### src/rtl/pyrm_writeback_block_pkg.sv
// pyrm_writeback_block_pkg
//   Shared definitions for the pyrm writeback stage: RV64 opcode and load
//   funct3 encodings, the writeback FSM state type, the write-queue entry
//   type and the "does this opcode write rd" decode helper.
package pyrm_writeback_block_pkg;

  // RV64 major opcodes (inst[6:0])
  localparam logic [6:0] OP_ARITH     = 7'b0110011;
  localparam logic [6:0] OP_64ARITH   = 7'b0111011;
  localparam logic [6:0] OP_ARITH_I   = 7'b0010011;
  localparam logic [6:0] OP_64ARITH_I = 7'b0011011;
  localparam logic [6:0] OP_LUI       = 7'b0110111;
  localparam logic [6:0] OP_AUIPC     = 7'b0010111;
  localparam logic [6:0] OP_JAL       = 7'b1101111;
  localparam logic [6:0] OP_JALR      = 7'b1100111;
  localparam logic [6:0] OP_LOAD      = 7'b0000011;
  localparam logic [6:0] OP_STORE     = 7'b0100011;
  localparam logic [6:0] OP_BRANCH    = 7'b1100011;
  localparam logic [6:0] SCALL        = 7'b1110011;

  // Load funct3 encodings (inst[14:12] of OP_LOAD)
  localparam logic [2:0] F3_LB  = 3'b000;
  localparam logic [2:0] F3_LH  = 3'b001;
  localparam logic [2:0] F3_LW  = 3'b010;
  localparam logic [2:0] F3_LD  = 3'b011;
  localparam logic [2:0] F3_LBU = 3'b100;
  localparam logic [2:0] F3_LHU = 3'b101;
  localparam logic [2:0] F3_LWU = 3'b110;

  typedef enum logic {
    ST_IDLE,
    ST_WAIT_LOAD
  } wb_state_t;

  typedef struct packed {
    logic [4:0]  rd;
    logic [63:0] data;
  } wb_entry_t;

  // Opcodes whose result is written to rd; everything else retires silently.
  function automatic logic op_writes_rd(input logic [6:0] op);
    case (op)
      OP_ARITH, OP_64ARITH, OP_ARITH_I, OP_64ARITH_I,
      OP_LUI, OP_AUIPC, OP_JAL, OP_JALR, OP_LOAD: return 1'b1;
      default:                                    return 1'b0;
    endcase
  endfunction

endpackage

### src/rtl/pyrm_wb_fifo.sv
// pyrm_wb_fifo
//   Synchronous FIFO of wb_entry_t, DEPTH entries (power of two, >= 2).
//   Ports:
//     clk, reset_pyri   clock / asynchronous active-low reset
//     push, din         write request and entry (ignored when full)
//     pop               read request (ignored when empty)
//     dout              head entry, all zeros when empty
//     count, full, empty occupancy status (registered)
module pyrm_wb_fifo
  import pyrm_writeback_block_pkg::*;
#(
  parameter int unsigned DEPTH = 2
) (
  input  logic                         clk,
  input  logic                         reset_pyri,
  input  logic                         push,
  input  wb_entry_t                    din,
  input  logic                         pop,
  output wb_entry_t                    dout,
  output logic [$clog2(DEPTH+1)-1:0]   count,
  output logic                         full,
  output logic                         empty
);

  localparam int unsigned PW = $clog2(DEPTH);
  localparam int unsigned CW = $clog2(DEPTH + 1);

  wb_entry_t     mem [DEPTH];
  logic [PW-1:0] wr_ptr;
  logic [PW-1:0] rd_ptr;
  logic [CW-1:0] count_q;
  logic          do_push;
  logic          do_pop;

  assign full    = (count_q == CW'(DEPTH));
  assign empty   = (count_q == '0);
  assign count   = count_q;
  // Push looks only at the registered full flag, so a pop in the same
  // cycle never makes room for a push into a full queue.
  assign do_push = push && !full;
  assign do_pop  = pop && !empty;
  assign dout    = empty ? '0 : mem[rd_ptr];

  always_ff @(posedge clk or negedge reset_pyri) begin
    if (!reset_pyri) begin
      wr_ptr  <= '0;
      rd_ptr  <= '0;
      count_q <= '0;
    end else begin
      if (do_push) wr_ptr <= wr_ptr + PW'(1);
      if (do_pop)  rd_ptr <= rd_ptr + PW'(1);
      case ({do_push, do_pop})
        2'b10:   count_q <= count_q + CW'(1);
        2'b01:   count_q <= count_q - CW'(1);
        default: count_q <= count_q;
      endcase
    end
  end

  always_ff @(posedge clk) begin
    if (do_push) mem[wr_ptr] <= din;
  end

endmodule

### src/rtl/pyrm_writeback_block.sv
// pyrm_writeback_block
//   Writeback stage of the pyrm RV64 pipeline. Accepts executed instructions
//   with their result, waits for load data on loads, formats the loaded
//   value and queues register writes in order towards decode.
//   Ports:
//     clk, reset_pyri                     clock / async active-low reset
//     inst_pyri, inst_valid/retry         executed instruction channel
//     result_pyri, result_valid/retry     ALU result or load address channel
//     load_data_pyri, load_data_valid/retry  aligned doubleword from dmem
//     reg_addr_pyro, reg_addr_valid/retry register-write address (rd in [4:0])
//     reg_data_pyro, reg_data_valid/retry register-write data
module pyrm_writeback_block
  import pyrm_writeback_block_pkg::*;
#(
  parameter int unsigned FIFO_DEPTH = 2
) (
  input  logic        clk,
  input  logic        reset_pyri,
  input  logic [31:0] inst_pyri,
  input  logic        inst_valid_pyri,
  output logic        inst_retry_pyro,
  input  logic [63:0] result_pyri,
  input  logic        result_valid_pyri,
  output logic        result_retry_pyro,
  input  logic [63:0] load_data_pyri,
  input  logic        load_data_valid_pyri,
  output logic        load_data_retry_pyro,
  output logic [63:0] reg_addr_pyro,
  output logic        reg_addr_valid_pyro,
  input  logic        reg_addr_retry_pyri,
  output logic [63:0] reg_data_pyro,
  output logic        reg_data_valid_pyro,
  input  logic        reg_data_retry_pyri
);

  localparam int unsigned CW = $clog2(FIFO_DEPTH + 1);

  wb_state_t     state_q;
  wb_state_t     state_d;
  logic [4:0]    ld_rd_q;
  logic [2:0]    ld_f3_q;
  logic [2:0]    ld_off_q;

  logic [CW-1:0] count;
  logic          full;
  logic          empty;
  wb_entry_t     head;
  wb_entry_t     push_entry;
  logic          push;
  logic          pop;

  logic          stall;
  logic          inst_accept;
  logic          ld_accept;
  logic [6:0]    op;
  logic [4:0]    rd;
  logic [2:0]    f3;
  logic          unused_bits;

  assign op = inst_pyri[6:0];
  assign rd = inst_pyri[11:7];
  assign f3 = inst_pyri[14:12];
  assign unused_bits = ^{inst_pyri[31:15], full};

  // Byte/half/word select from the aligned doubleword, then extend.
  function automatic logic [63:0] load_extract(input logic [63:0] d,
                                               input logic [2:0]  fn3,
                                               input logic [2:0]  off);
    logic [7:0]  b;
    logic [15:0] h;
    logic [31:0] w;
    b = d[{off, 3'b000} +: 8];
    h = d[{off[2:1], 4'b0000} +: 16];
    w = d[{off[2], 5'b00000} +: 32];
    case (fn3)
      F3_LB:   return {{56{b[7]}}, b};
      F3_LH:   return {{48{h[15]}}, h};
      F3_LW:   return {{32{w[31]}}, w};
      F3_LBU:  return {56'b0, b};
      F3_LHU:  return {48'b0, h};
      F3_LWU:  return {32'b0, w};
      default: return d;
    endcase
  endfunction

  // Handshake retries depend on registered state only.
  assign stall                = (count == CW'(FIFO_DEPTH)) || (state_q == ST_WAIT_LOAD);
  assign inst_retry_pyro      = stall;
  assign result_retry_pyro    = stall;
  assign load_data_retry_pyro = !((state_q == ST_WAIT_LOAD) && (count < CW'(FIFO_DEPTH)));

  assign inst_accept = inst_valid_pyri && result_valid_pyri && !stall;
  assign ld_accept   = load_data_valid_pyri && !load_data_retry_pyro;

  always_ff @(posedge clk or negedge reset_pyri) begin
    if (!reset_pyri) begin
      state_q  <= ST_IDLE;
      ld_rd_q  <= '0;
      ld_f3_q  <= '0;
      ld_off_q <= '0;
    end else begin
      state_q <= state_d;
      if (inst_accept && (op == OP_LOAD)) begin
        ld_rd_q  <= rd;
        ld_f3_q  <= f3;
        ld_off_q <= result_pyri[2:0];
      end
    end
  end

  always_comb begin
    state_d    = state_q;
    push       = 1'b0;
    push_entry = '0;
    case (state_q)
      ST_IDLE: begin
        if (inst_accept) begin
          if (op == OP_LOAD) begin
            // Loads to x0 still wait for their data so memory stays in step.
            state_d = ST_WAIT_LOAD;
          end else if (op_writes_rd(op) && (rd != 5'd0)) begin
            push            = 1'b1;
            push_entry.rd   = rd;
            push_entry.data = result_pyri;
          end
        end
      end
      ST_WAIT_LOAD: begin
        if (ld_accept) begin
          state_d = ST_IDLE;
          if (ld_rd_q != 5'd0) begin
            push            = 1'b1;
            push_entry.rd   = ld_rd_q;
            push_entry.data = load_extract(load_data_pyri, ld_f3_q, ld_off_q);
          end
        end
      end
      default: state_d = ST_IDLE;
    endcase
  end

  assign reg_addr_valid_pyro = !empty;
  assign reg_data_valid_pyro = !empty;
  assign reg_addr_pyro       = {59'b0, head.rd};
  assign reg_data_pyro       = head.data;
  assign pop = reg_addr_valid_pyro && reg_data_valid_pyro &&
               !reg_addr_retry_pyri && !reg_data_retry_pyri;

  pyrm_wb_fifo #(
    .DEPTH(FIFO_DEPTH)
  ) u_fifo (
    .clk        (clk),
    .reset_pyri (reset_pyri),
    .push       (push),
    .din        (push_entry),
    .pop        (pop),
    .dout       (head),
    .count      (count),
    .full       (full),
    .empty      (empty)
  );

endmodule

### config.mk
export PLATFORM = ihp-sg13g2
export DESIGN_NAME = pyrm_writeback_block
export DESIGN_NICKNAME = d
export VERILOG_FILES = /design/src/rtl/pyrm_writeback_block_pkg.sv /design/src/rtl/pyrm_wb_fifo.sv /design/src/rtl/pyrm_writeback_block.sv
export SDC_FILE = /design/constraint.sdc
export NUM_CORES = 1
export LEC_CHECK = 0
export ABC_CLOCK_PERIOD_IN_PS = 1800
export BUFFER_PORTS_ARGS = -buffer_cell sg13g2_buf_4
export CAP_MARGIN = 20
export CELL_PAD_IN_SITES_DETAIL_PLACEMENT = 1
export CELL_PAD_IN_SITES_GLOBAL_PLACEMENT = 2
export CORE_MARGIN = 25
export CORE_UTILIZATION = 36
export CTS_BUF_LIST = sg13g2_buf_8
export DETAILED_ROUTE_END_ITERATION = 7
export HOLD_SLACK_MARGIN = 0.15
export PLACE_DENSITY_LB_ADDON = 0.08
export SLEW_MARGIN = 10
export SYNTH_ARGS = -nofsm -noshare
export SYNTH_HDL_FRONTEND = slang
export SYNTH_HIERARCHICAL = 1
export SYNTH_SLANG_ARGS = --single-unit
export TNS_END_PERCENT = 20
### constraint.sdc
create_clock -name clk -period 1.8 [get_ports clk]
set_input_delay 0.09 -clock clk [delete_from_list [all_inputs] [get_ports clk]]
set_output_delay 0.09 -clock clk [all_outputs]
set_load 0.05 [all_outputs]
==> impl_metrics.json, run 1 <==
{
  "avgSynthCellArea_um2": 17.52,
  "grt_max_degree": 17,
  "hold_violations": 0,
  "nNetsFinal": 1745,
  "critPathLaunchType": "flip-flop",
  "root_buffer": "buf_8",
  "reg2reg_slack_ns": 0.13,
  "share_comb_of_total_power": 0.230,
  "reg2reg_from": "ld_off_q[2]",
  "fillers": 3236,
  "clk_path_buf_depth": 3,
  "peakVddDrop_mv": 6.800,
  "wl_metal4_mm": 1.645,
  "netlist_area_um2": 17760,
  "fmax_ghz": 0.5975,
  "cap_violations": 0,
  "required_ns": 1.99,
  "grt_overflow": 0,
  "slew-limit-headroom": 0.8622,
  "worst_r2r_endpoint": "u_fifo/mem[1][9]",
  "p_seq_frac": 0.466,
  "period_needed_ns": 1.674,
  "tap_cells": 0,
  "antennaDiodeCount": 0,
  "grt_pass1_vias": 9607,
  "total_power_mw": 10.39,
  "setup_violations": 0,
  "clk_pin_slew_ns": 0.03,
  "wirelength_mm": 55.55,
  "ys_types": 39,
  "metal3_usage": 0.1487,
  "grt_busiest_layer": "Metal2",
  "via_per_inst": 5.512,
  "rows": 58,
  "fin_skew_ns": 0.01076,
  "layout_commonest_cell": "buf_4",
  "cts_tree": "built",
  "min_from": "result_pyri[40]",
  "core_area_um2": 48510,
  "hold_path_class": "primary input to flip-flop",
  "io_buffers": 223,
  "drv_fanout": 1,
  "synth_flop_cell": "dfrbpq_1",
  "failed_checks": "fanout limit",
  "powerDensity_nw_per_um2": 420.3,
  "arrival_ns": 1.87,
  "path_class": "flip-flop to flip-flop",
  "cts_buffers": 49,
  "gp_congestion": 0.5760,
  "ant_nets": 0,
  "area_growth_syn_to_layout_pct": 39.14,
  "synth_seq_cells": 154,
  "regArea_um2": 7546,
  "period_share": 0.9298,
  "use_metal2": 0.2462,
  "drive_gt1_frac": 0.2326,
  "cp_max_fo": 7,
  "dr.pass1.iters": 4,
  "routedWlPerCell_um": 35.12,
  "outcome": "complete, but fails checks",
  "route.vias.total": 8720,
  "clock_latency_ns": 0.31,
  "die_area_um2": 74050,
  "drt_iter0_drc": 516,
  "wl_metal2_mm": 30.16,
  "p_leak_nw": 1532,
  "layout_common_cells": "buf_4 (227), mux2_1 (168), dfrbpq_1 (153), tiehi (138), nand2_1 (111)",
  "intPower_mw": 7.869,
  "p_switching_mw": 2.518,
  "reg2reg_depth": 9,
  "slew_violations": 0,
  "hold_end": "u_fifo/mem[0][40]",
  "grt_pass1_wl_mm": 78.28,
  "htreeDepth": 5,
  "tns_ns": 0,
  "chipHeight_um": 272.1,
  "die_w_um": 272.1,
  "multiInputGateArea_um2": 8323,
  "grt_use_total": 0.09689,
  "critPathCaptureType": "flip-flop",
  "boundaryPins": 300,
  "p_clk_frac": 0.304,
  "holdPathStages": 4,
  "gr-usage-metal4": 0.002989,
  "initial_core_util": 0.3661,
  "drc": 0,
  "rsz0062_at_grt": "no",
  "p_sw_frac": 0.2424,
  "metal3WireLength_mm": 23.74,
  "synthesis.instances": 1014,
  "antenna_found_initial": 0,
  "synth_warnings": 4,
  "postLayoutCoreUtil": 0.5095,
  "seq_area_frac_synth": 0.4248,
  "clkSinkCount": 154,
  "tightest_slew_ns": 0.3456,
  "dp_hpwl_mm": 45.54
}
-- what timing repair did --
| action | CTS | global route |
|---|---|---|
| gates resized for setup | 1 | 6 |
| hold buffers | 98 | 0 |
| pin swaps | 0 | 1 |
| endpoints found under the setup margin | 1 | 108 |
| endpoints found under the hold margin | 143 | 0 |
| setup buffers | 0 | 1 |
-- how the worst max path moves through the flow --
stage / start / end / slack [ns] / depth (start not counted)
floorplan: u_fifo/count[0] / u_fifo/mem[0][41] / 0.13 / 14
global placement: result_valid_pyri / u_fifo/mem[0][54] / 0.06 / 10
detailed placement: result_valid_pyri / u_fifo/mem[0][37] / 0.05 / 10
CTS: ld_off_q[2] / u_fifo/mem[1][2] / 0.05 / 10
global route: ld_off_q[1] / u_fifo/mem[1][9] / 0.01 / 8
finish: ld_off_q[2] / u_fifo/mem[1][9] / 0.13 / 9
-- cell families (layout without fill, tap and decap cells) --
| logic type | after synthesis | count (layout) | share of synthesized area |
|---|---|---|---|
| and+or+nand+nor | 277 | 277 | 0.1370 |
| AOI/OAI and AO/OA | 224 | 224 | 0.1264 |
| xor gates and xnor gates | 2 | 2 | 0.001635 |
| muxes | 187 | 187 | 0.2032 |
| DFF | 154 | 154 | 0.4248 |
| buffers and inverters | 168 | 541 | 0.1061 |
| other | 2 | 197 | 0.0008173 |
-- cells in the mapped netlist (10+ instances only) --
cell      count  area share
nand2_2      30       0.018
inv_1        17      0.0052
buf_8        18       0.024
a221oi_1     18       0.015
mux4_1       10       0.021
dfrbpq_1    154        0.42
a21oi_1      83       0.042
a22oi_1      61       0.037
o21ai_1      60       0.031
nand2_1     111       0.045
buf_2        29       0.015
nand2b_1     83       0.042
buf_1        93       0.038
mux2_1      168        0.17
-- layout make-up --
cell class,count,area share
repair buffers,468,0.2480
clock buffers,49,0.04676
flip-flops and latches,154,0.3053
inverters,18,0.004038
clock inverters,6,0.001321
tie cells,197,0.05785
multi-input cells,690,0.3367
-- power groups by stage --
stage | clock network (mW) | registers (mW) | logic (mW)
final | 3.15 | 4.85 | 2.39
after global routing | 3.36 | 4.85 | 2.60
after CTS | 3.20 | 4.85 | 2.40
after detailed placement | 0 | 4.89 | 2.24
after global placement | 0 | 4.89 | 2.21
after floorplan | 0 | 4.85 | 1.49
-- routing by layer --
layer	up-vias	share of wire
Metal1	4566	-
Metal4	0	0.030
Metal5	-	0
Metal3	123	0.43
Metal2	4031	0.54
-- metrics by stage --
stage	hold WS, ns	instances	area, µm²	worst slack [ns]
global route	0.1571	1582	24720	0.01326
CTS	0.1500	1581	24700	0.05053
floorplan	0.1870	1209	19180	0.1341
detailed placement	0.2872	1428	21900	0.05446
finish	0.1660	1582	24720	0.1264
global placement	0.2866	1428	21900	0.06363
-- flip-flops by register name, summed over array words and instances, names as in the netlist --
signal         cells
ld_rd_q            5
ld_off_q           3
u_fifo/wr_ptr      1
u_fifo/count       2
ld_f3_q            3
state_q            1
u_fifo/rd_ptr      1
u_fifo/mem       138
-- critical path, cell delays in order (launching register included) --
cell	delay, ns
dfrbpq_2	0.23
buf_1	0.13
nand2b_1	0.09
and4_1	0.16
nor4_2	0.05
buf_1	0.15
buf_1	0.15
a221oi_1	0.30
o21ai_1	0.16
mux2_1	0.14
Power figures use the tool's default switching activity.
==> run 2: changes to the inputs <==
--- a/config.mk
+++ b/config.mk
@@ -5,13 +5,14 @@
 export SDC_FILE = /design/constraint.sdc
 export NUM_CORES = 1
 export LEC_CHECK = 0
+export ABC_AREA = 1
 export ABC_CLOCK_PERIOD_IN_PS = 1800
 export BUFFER_PORTS_ARGS = -buffer_cell sg13g2_buf_4
-export CAP_MARGIN = 20
 export CELL_PAD_IN_SITES_DETAIL_PLACEMENT = 1
 export CELL_PAD_IN_SITES_GLOBAL_PLACEMENT = 2
+export CORE_ASPECT_RATIO = 0.75
 export CORE_MARGIN = 25
-export CORE_UTILIZATION = 36
+export CORE_UTILIZATION = 33
 export CTS_BUF_LIST = sg13g2_buf_8
 export DETAILED_ROUTE_END_ITERATION = 7
 export HOLD_SLACK_MARGIN = 0.15
==> run 2 against run 1 <==
- the run still ends with fanout limit unresolved
- clock skew up 0.0036 ns
- sequential power increased by 18%
- fmax is 0.83% higher
- die area up 16%
- highest routed layer unchanged
- sequential share of layout area decreased by 2.4 points
- final cell count increased by 35%
- synthesized area rose by 8.9%
==> impl_metrics.json, run 2 <==
{
  "nNetsFinal": 2299,
  "synth_seq_cells": 154,
  "synthesis.instances": 1544,
  "hold_path_class": "primary input to flip-flop",
  "cap_violations": 0,
  "outcome": "complete, but fails checks",
  "grt_use_total": 0.09929,
  "synthTopCellsByCount": "nand2_1 (505), nand4_1 (174), dfrbpq_1 (154)",
  "dp_slack_ns": 0.05465,
  "regArea_um2": 7548,
  "avgSynthCellArea_um2": 12.53,
  "synth_flop_cell": "dfrbpq_1",
  "period_needed_ns": 1.660,
  "grt_pass1_wl_mm": 95.79,
  "tightest_slew_ns": 0.3339,
  "netlist_area_um2": 19350,
  "cp_max_fo": 8,
  "layout_commonest_cell": "nand2_1",
  "path_class": "flip-flop to flip-flop",
  "critPathCapture": "u_fifo/mem[0][55]",
  "cp.depth": 15,
  "cp_cell_sequence": "buf_8 > inv_8 > nand2_1 > nand3_1 > nand3_1 > nand2_2 > nand3_1 > buf_4 > buf_2 > buf_2 > nand4_1 > nand2_1 > nand2_1 > nand4_1 > nand2_1",
  "dpl_cell_area_um2": 24370,
  "synth_warnings": 4,
  "largest_reg_flops": 138,
  "final_area_um2": 26800,
  "rsz0062_at_grt": "no",
  "hold_violations": 0,
  "routedWlPerCell_um": 30.91,
  "clock_latency_ns": 0.32,
  "boundaryPins": 300,
  "failed_checks": "fanout limit",
  "io_buffers": 223,
  "fin_cells": 2136,
  "grt_max_degree": 17,
  "grt_overflow": 0,
  "path_buf_inv": 5,
  "synth_top_area_frac": 0.3899,
  "peakVddDrop_mv": 13.27,
  "htreeDepth": 5,
  "period_share": 0.9222,
  "antennaDiodeCount": 0,
  "cts_tree": "built",
  "core_area_um2": 57980,
  "grt_pass1_vias": 12680,
  "powerDensity_nw_per_um2": 568.5,
  "ys_types": 34,
  "die_w_um": 329.6,
  "layout_common_cells": "nand2_1 (504), buf_4 (238), nand4_1 (174), buf_1 (161), dfrbpq_1 (152)",
  "seq_area_frac_synth": 0.3899,
  "top_regs": "u_fifo/mem: 138 flops, ld_rd_q: 5 flops",
  "placed_cells": 2006,
  "dp_hpwl_mm": 55.00,
  "area_growth_syn_to_layout_pct": 38.47,
  "arrival_ns": 1.85,
  "fmax_ghz": 0.6024,
  "cpMostUsedCell": "nand2_1",
  "clk_pin_slew_ns": 0.03,
  "critPathLaunchType": "flip-flop",
  "p_leak_nw": 1908,
  "reg2reg_from": "ld_off_q[2]",
  "root_buffer": "buf_8",
  "rows": 55,
  "chipHeight_um": 259.7,
  "gp_congestion": 0.5582,
  "critPathCaptureType": "flip-flop",
  "drc": 0,
  "fillers": 4263,
  "required_ns": 1.99,
  "setup_violations": 0,
  "initial_core_util": 0.3338,
  "slew-limit-headroom": 0.8668,
  "drive_gt1_frac": 0.1765,
  "startpoint": "ld_off_q[2]",
  "synth.area.top_cells": "dfrbpq_1 (39%), nand2_1 (19%), nand4_1 (9.8%)",
  "cts_buffers": 49,
  "dr.pass1.iters": 5,
  "route.vias.total": 11790,
  "antenna_found_initial": 0,
  "final.setup.worst_slack_ns": 0.1401,
  "slowest_delay_ns": 0.24,
  "critPathTopFamily": "simple AND/OR/NAND/NOR gates",
  "reg2reg_depth": 15,
  "multiInputGateArea_um2": 9166,
  "via_per_inst": 5.520,
  "tns_ns": 0,
  "worst_r2r_endpoint": "u_fifo/mem[0][55]",
  "wirelength_mm": 66.03,
  "synth_most_common_cell": "nand2_1",
  "drv_fanout": 1,
  "reg2reg_slack_ns": 0.14,
  "yosys.area.top_type": "dfrbpq_1",
  "drt_iter0_drc": 730,
  "fin_skew_ns": 0.01434,
  "top_register": "u_fifo/mem",
  "clkSinkCount": 154,
  "ant_nets": 0,
  "die_area_um2": 85600,
  "slew_violations": 0,
  "clk_path_buf_depth": 3,
  "tap_cells": 0,
  "slowest_stage": "dfrbpq_2"
}
==> run 2: how the worst min path moves through the flow <==
stage	slack, ns	to	startpoint	depth (start not counted)
after floorplan	0.19	ld_f3_q[0]	reset_pyri	0
after global placement	0.28	u_fifo/mem[0][68]	u_fifo/mem[0][68]	2
after detailed placement	0.28	u_fifo/mem[0][38]	u_fifo/mem[0][38]	2
after CTS	0.17	ld_rd_q[1]	inst_pyri[5]	6
after global routing	0.20	u_fifo/rd_ptr	reset_pyri	2
final	0.20	ld_rd_q[1]	inst_pyri[5]	6
==> run 2: kinds of logic after synthesis <==
| logic type | Yosys count | synth area share |
|---|---|---|
| AND/OR/NAND/NOR | 784 | 0.3364 |
| flip-flops | 154 | 0.3899 |
| buffers and inverters | 328 | 0.1359 |
| other | 2 | 0.0007502 |
| AO/OA/AOI/OAI | 267 | 0.1291 |
| multiplexers | 7 | 0.006564 |
| XOR/XNOR | 2 | 0.001500 |
==> run 2: worst reg2reg max path: cells and delay by family (launching register included) <==
kind	cells	stage delay (ns)
and+or+nand+nor	10	0.78
DFF	1	0.24
buffers and inverters	5	0.53
==> run 2: cell type report <==
| type | instances | share of cell area |
|---|---|---|
| clock inverters | 6 | 0.001219 |
| repair buffers | 540 | 0.2509 |
| flip-flops and latches | 154 | 0.2817 |
| multi-input cells | 1060 | 0.3421 |
| inverters | 130 | 0.02763 |
| tie cells | 197 | 0.05336 |
| clock buffers | 49 | 0.04313 |
==> run 2: where the power goes <==
part	internal (mW)	total, mW	switching (mW)
Clock	2.00	3.18	1.17
Sequential	5.51	5.74	0.229
Combinational	2.19	6.31	4.13
==> run 2: repair_timing <==
action	CTS	global route
resized for setup	0	5
hold buffers	75	0
setup endpoints to repair	0	115
hold endpoints to repair	150	0
setup buffers	0	0
==> run 2: metrics by stage <==
| stage | util | power [mW] | hold slack (ns) |
|---|---|---|---|
| 2_1_floorplan | - | 9.470 | 0.1870 |
| 3_3_place_gp | 0.4202 | 11.94 | 0.2763 |
| 3_5_place_dp | 0.4203 | 12.02 | 0.2786 |
| 4_1_cts | 0.4619 | 15.33 | 0.1738 |
| 5_1_grt | 0.4622 | 16.01 | 0.2022 |
| 6_report | 0.4622 | 15.23 | 0.2017 |
==> run 2: metal layers <==
| layer | track usage | wire [µm] | up-vias |
|---|---|---|---|
| Metal1 | - | - | 6180 |
| Metal3 | 0.1696 | 30920 | 207 |
| Metal2 | 0.2330 | 33920 | 5403 |
| Metal4 | 0.00004926 | 1192 | 0 |
| Metal5 | 0 | 0 | - |
==> run 3: changes to the inputs <==
--- a/config.mk
+++ b/config.mk
@@ -6,8 +6,8 @@
 export NUM_CORES = 1
 export LEC_CHECK = 0
 export ABC_AREA = 1
-export ABC_CLOCK_PERIOD_IN_PS = 1800
-export BUFFER_PORTS_ARGS = -buffer_cell sg13g2_buf_4
+export ABC_CLOCK_PERIOD_IN_PS = 1750
+export BUFFER_PORTS_ARGS = -buffer_cell sg13g2_buf_2
 export CELL_PAD_IN_SITES_DETAIL_PLACEMENT = 1
 export CELL_PAD_IN_SITES_GLOBAL_PLACEMENT = 2
 export CORE_ASPECT_RATIO = 0.75
@@ -17,6 +17,7 @@
 export DETAILED_ROUTE_END_ITERATION = 7
 export HOLD_SLACK_MARGIN = 0.15
 export PLACE_DENSITY_LB_ADDON = 0.08
+export SETUP_SLACK_MARGIN = 0.1
 export SLEW_MARGIN = 10
 export SYNTH_ARGS = -nofsm -noshare
 export SYNTH_HDL_FRONTEND = slang
==> constraint.sdc (replaced) <==
create_clock -name clk -period 1.75 [get_ports clk]
set_input_delay 0.0875 -clock clk [delete_from_list [all_inputs] [get_ports clk]]
set_output_delay 0.0875 -clock clk [all_outputs]
set_load 0.05 [all_outputs]
==> run 3 against run 2 <==
- the flow still finishes with violations (fanout limit)
- utilization is 1.2 points lower
- critical path type is now primary input to flip-flop
- via count is 1.7% higher
- clock power is 2% higher
- highest routed layer is now Metal5
- total power is 0.84% higher
- final cell count is 1.3% higher
- first-iteration DRC count is 8.1% higher
- worst setup slack worse by 0.026 ns
==> impl_metrics.json, run 3 (synthesis gave the netlist of run 2 again) <==
{
  "boundaryPins": 300,
  "cap_violations": 0,
  "slowest_stage": "dlygate4sd3_1",
  "p_leak_nw": 1928,
  "required_ns": 1.95,
  "drt_iter0_drc": 789,
  "share_comb_of_total_power": 0.404,
  "setup_violations": 0,
  "fmax_ghz": 0.6111,
  "fin_cells": 2164,
  "dp_hpwl_mm": 55.37,
  "placed_cells": 1999,
  "critPathTopFamily": "buffers and inverters",
  "htreeDepth": 5,
  "grt_use_total": 0.1003,
  "area_growth_syn_to_layout_pct": 34.81,
  "p_sw_frac": 0.3712,
  "antennaDiodeCount": 0,
  "initial_core_util": 0.3338,
  "slowest_delay_ns": 0.39,
  "critPathLaunchType": "primary input",
  "layout_commonest_cell": "nand2_1",
  "cp_cell_sequence": "dlygate4sd3_1 > buf_2 > nor3_1 > dlygate4sd3_1 > nand4_1 > o21ai_1 > dlygate4sd3_1",
  "tightest_slew_ns": 0.3997,
  "drv_fanout": 1,
  "largest_reg_flops": 138,
  "period_share": 0.9350,
  "drive_gt1_frac": 0.1890,
  "tns_ns": 0,
  "die_w_um": 329.6,
  "nNetsFinal": 2327,
  "hold_path_class": "primary input to flip-flop",
  "tap_cells": 0,
  "cts_buffers": 49,
  "route.vias.total": 11990,
  "grt_pass1_vias": 12660,
  "p_clk_frac": 0.211,
  "ant_nets": 0,
  "clk_pin_slew_ns": 0.03,
  "slew-limit-headroom": 0.8406,
  "path_buf_inv": 4,
  "failed_checks": "fanout limit",
  "io_buffers": 223,
  "top_regs": "u_fifo/mem: 138 flops, ld_rd_q: 5 flops",
  "wirelength_mm": 67.36,
  "critPathCaptureType": "flip-flop",
  "die_area_um2": 85600,
  "dr.pass1.iters": 4,
  "top_register": "u_fifo/mem",
  "p_seq_frac": 0.385,
  "fillers": 4353,
  "path_class": "primary input to flip-flop",
  "fin_skew_ns": 0.007451,
  "cp_max_fo": 6,
  "p_switching_mw": 5.702,
  "peakVddDrop_mv": 10.11,
  "cts_tree": "built",
  "grt_pass1_wl_mm": 96.50,
  "arrival_ns": 1.83,
  "clkSinkCount": 154,
  "grt_max_degree": 17,
  "rsz0062_at_grt": "yes",
  "grt_overflow": 0,
  "clock_latency_ns": 0.31,
  "root_buffer": "buf_8",
  "rows": 55,
  "layout_common_cells": "nand2_1 (492), buf_2 (270), nand4_1 (174), buf_1 (174), dfrbpq_1 (151)",
  "core_area_um2": 57980,
  "outcome": "complete, but fails checks",
  "powerDensity_nw_per_um2": 588.8,
  "gp_congestion": 0.5514,
  "routedWlPerCell_um": 31.13,
  "drc": 0,
  "slew_violations": 0,
  "clk_path_buf_depth": 3,
  "antenna_found_initial": 0,
  "intPower_mw": 9.657,
  "via_per_inst": 5.539,
  "hold_violations": 0,
  "cpMostUsedCell": "dlygate4sd3_1",
  "period_needed_ns": 1.636,
  "chipHeight_um": 259.7
}
[run 3: cell count changes in the layout (fill, tap and decap cells not counted), moves of 3 or more]
cell           change
buf_1             +13
buf_4            -221
dlygate4sd3_1      +3
nand2_1           -12
buf_2            +223
buf_8              +9
nand2_2           +12
[run 3: final cells by class]
class                      instances  area, µm²  area share
inverter                         130      747.5     0.02865
timing repair buffer             568       5939      0.2276
clock buffer                      49       1156     0.04430
multi-input combinational       1060       9233      0.3539
sequential                       154       7550      0.2894
tie                              197       1430     0.05481
clock inverter                     6      32.66    0.001252
[run 3: per-layer routing]
layer | GRT usage | wire length [µm] | vias up
Metal5 | 0 | 3 | -
Metal4 | 0 | 1211 | 2
Metal3 | 0.1676 | 30600 | 197
Metal2 | 0.2398 | 35550 | 5551
Metal1 | - | - | 6237
[run 3: final timing paths]
| check | start | endpoint | slack, ns | depth (start not counted) |
|---|---|---|---|---|
| setup reg to reg | ld_off_q[2] | u_fifo/mem[0][40] | 0.14 | 14 |
| max in group asynchronous | reset_pyri | ld_off_q[1] | 1.50 | 2 |
| min in group asynchronous | reset_pyri | u_fifo/count[1] | 0.20 | 2 |
| setup / recovery | inst_pyri[5] | state_q | 0.11 | 7 |
| hold / removal | inst_pyri[4] | ld_f3_q[2] | 0.19 | 5 |
| hold reg to reg | u_fifo/mem[0][49] | u_fifo/mem[0][49] | 0.28 | 2 |
[run 3: per-stage QoR]
stage	utilization	setup slack, ns	hold slack, ns	cell area, µm²	power, mW
final	0.4499	0.1137	0.1865	26090	15.36
after global routing	0.4499	0.003938	0.1861	26090	16.18
after CTS	0.4424	0.07779	0.1727	25650	15.30
after detailed placement	0.3979	0.01768	0.2785	23070	11.86
after global placement	0.3979	0.05106	0.2756	23070	11.76
after floorplan	-	0.04342	0.1845	20860	9.752
[run 3: what timing repair did]
action,CTS,global route
setup buffers,15,17
pin swaps,7,30
hold buffers,78,0
endpoints found under the hold margin,147,0
gates resized for setup,5,59
setup endpoints to repair,53,164
[run 3: tightest hold or removal path: stages]
cell and delay, ns:
buf_2 0.05, inv_1 0.05, nand4_1 0.14, nor2_1 0.07, a21oi_1 0.04
[run 3: power by group through the flow]
stage / registers (mW) / clock network (mW) / logic [mW]
final: 5.91 / 3.25 / 6.20
after global routing: 5.95 / 3.48 / 6.75
after CTS: 5.91 / 3.30 / 6.10
after detailed placement: 5.95 / 0 / 5.91
after global placement: 5.93 / 0 / 5.83
after floorplan: 5.87 / 0 / 3.88
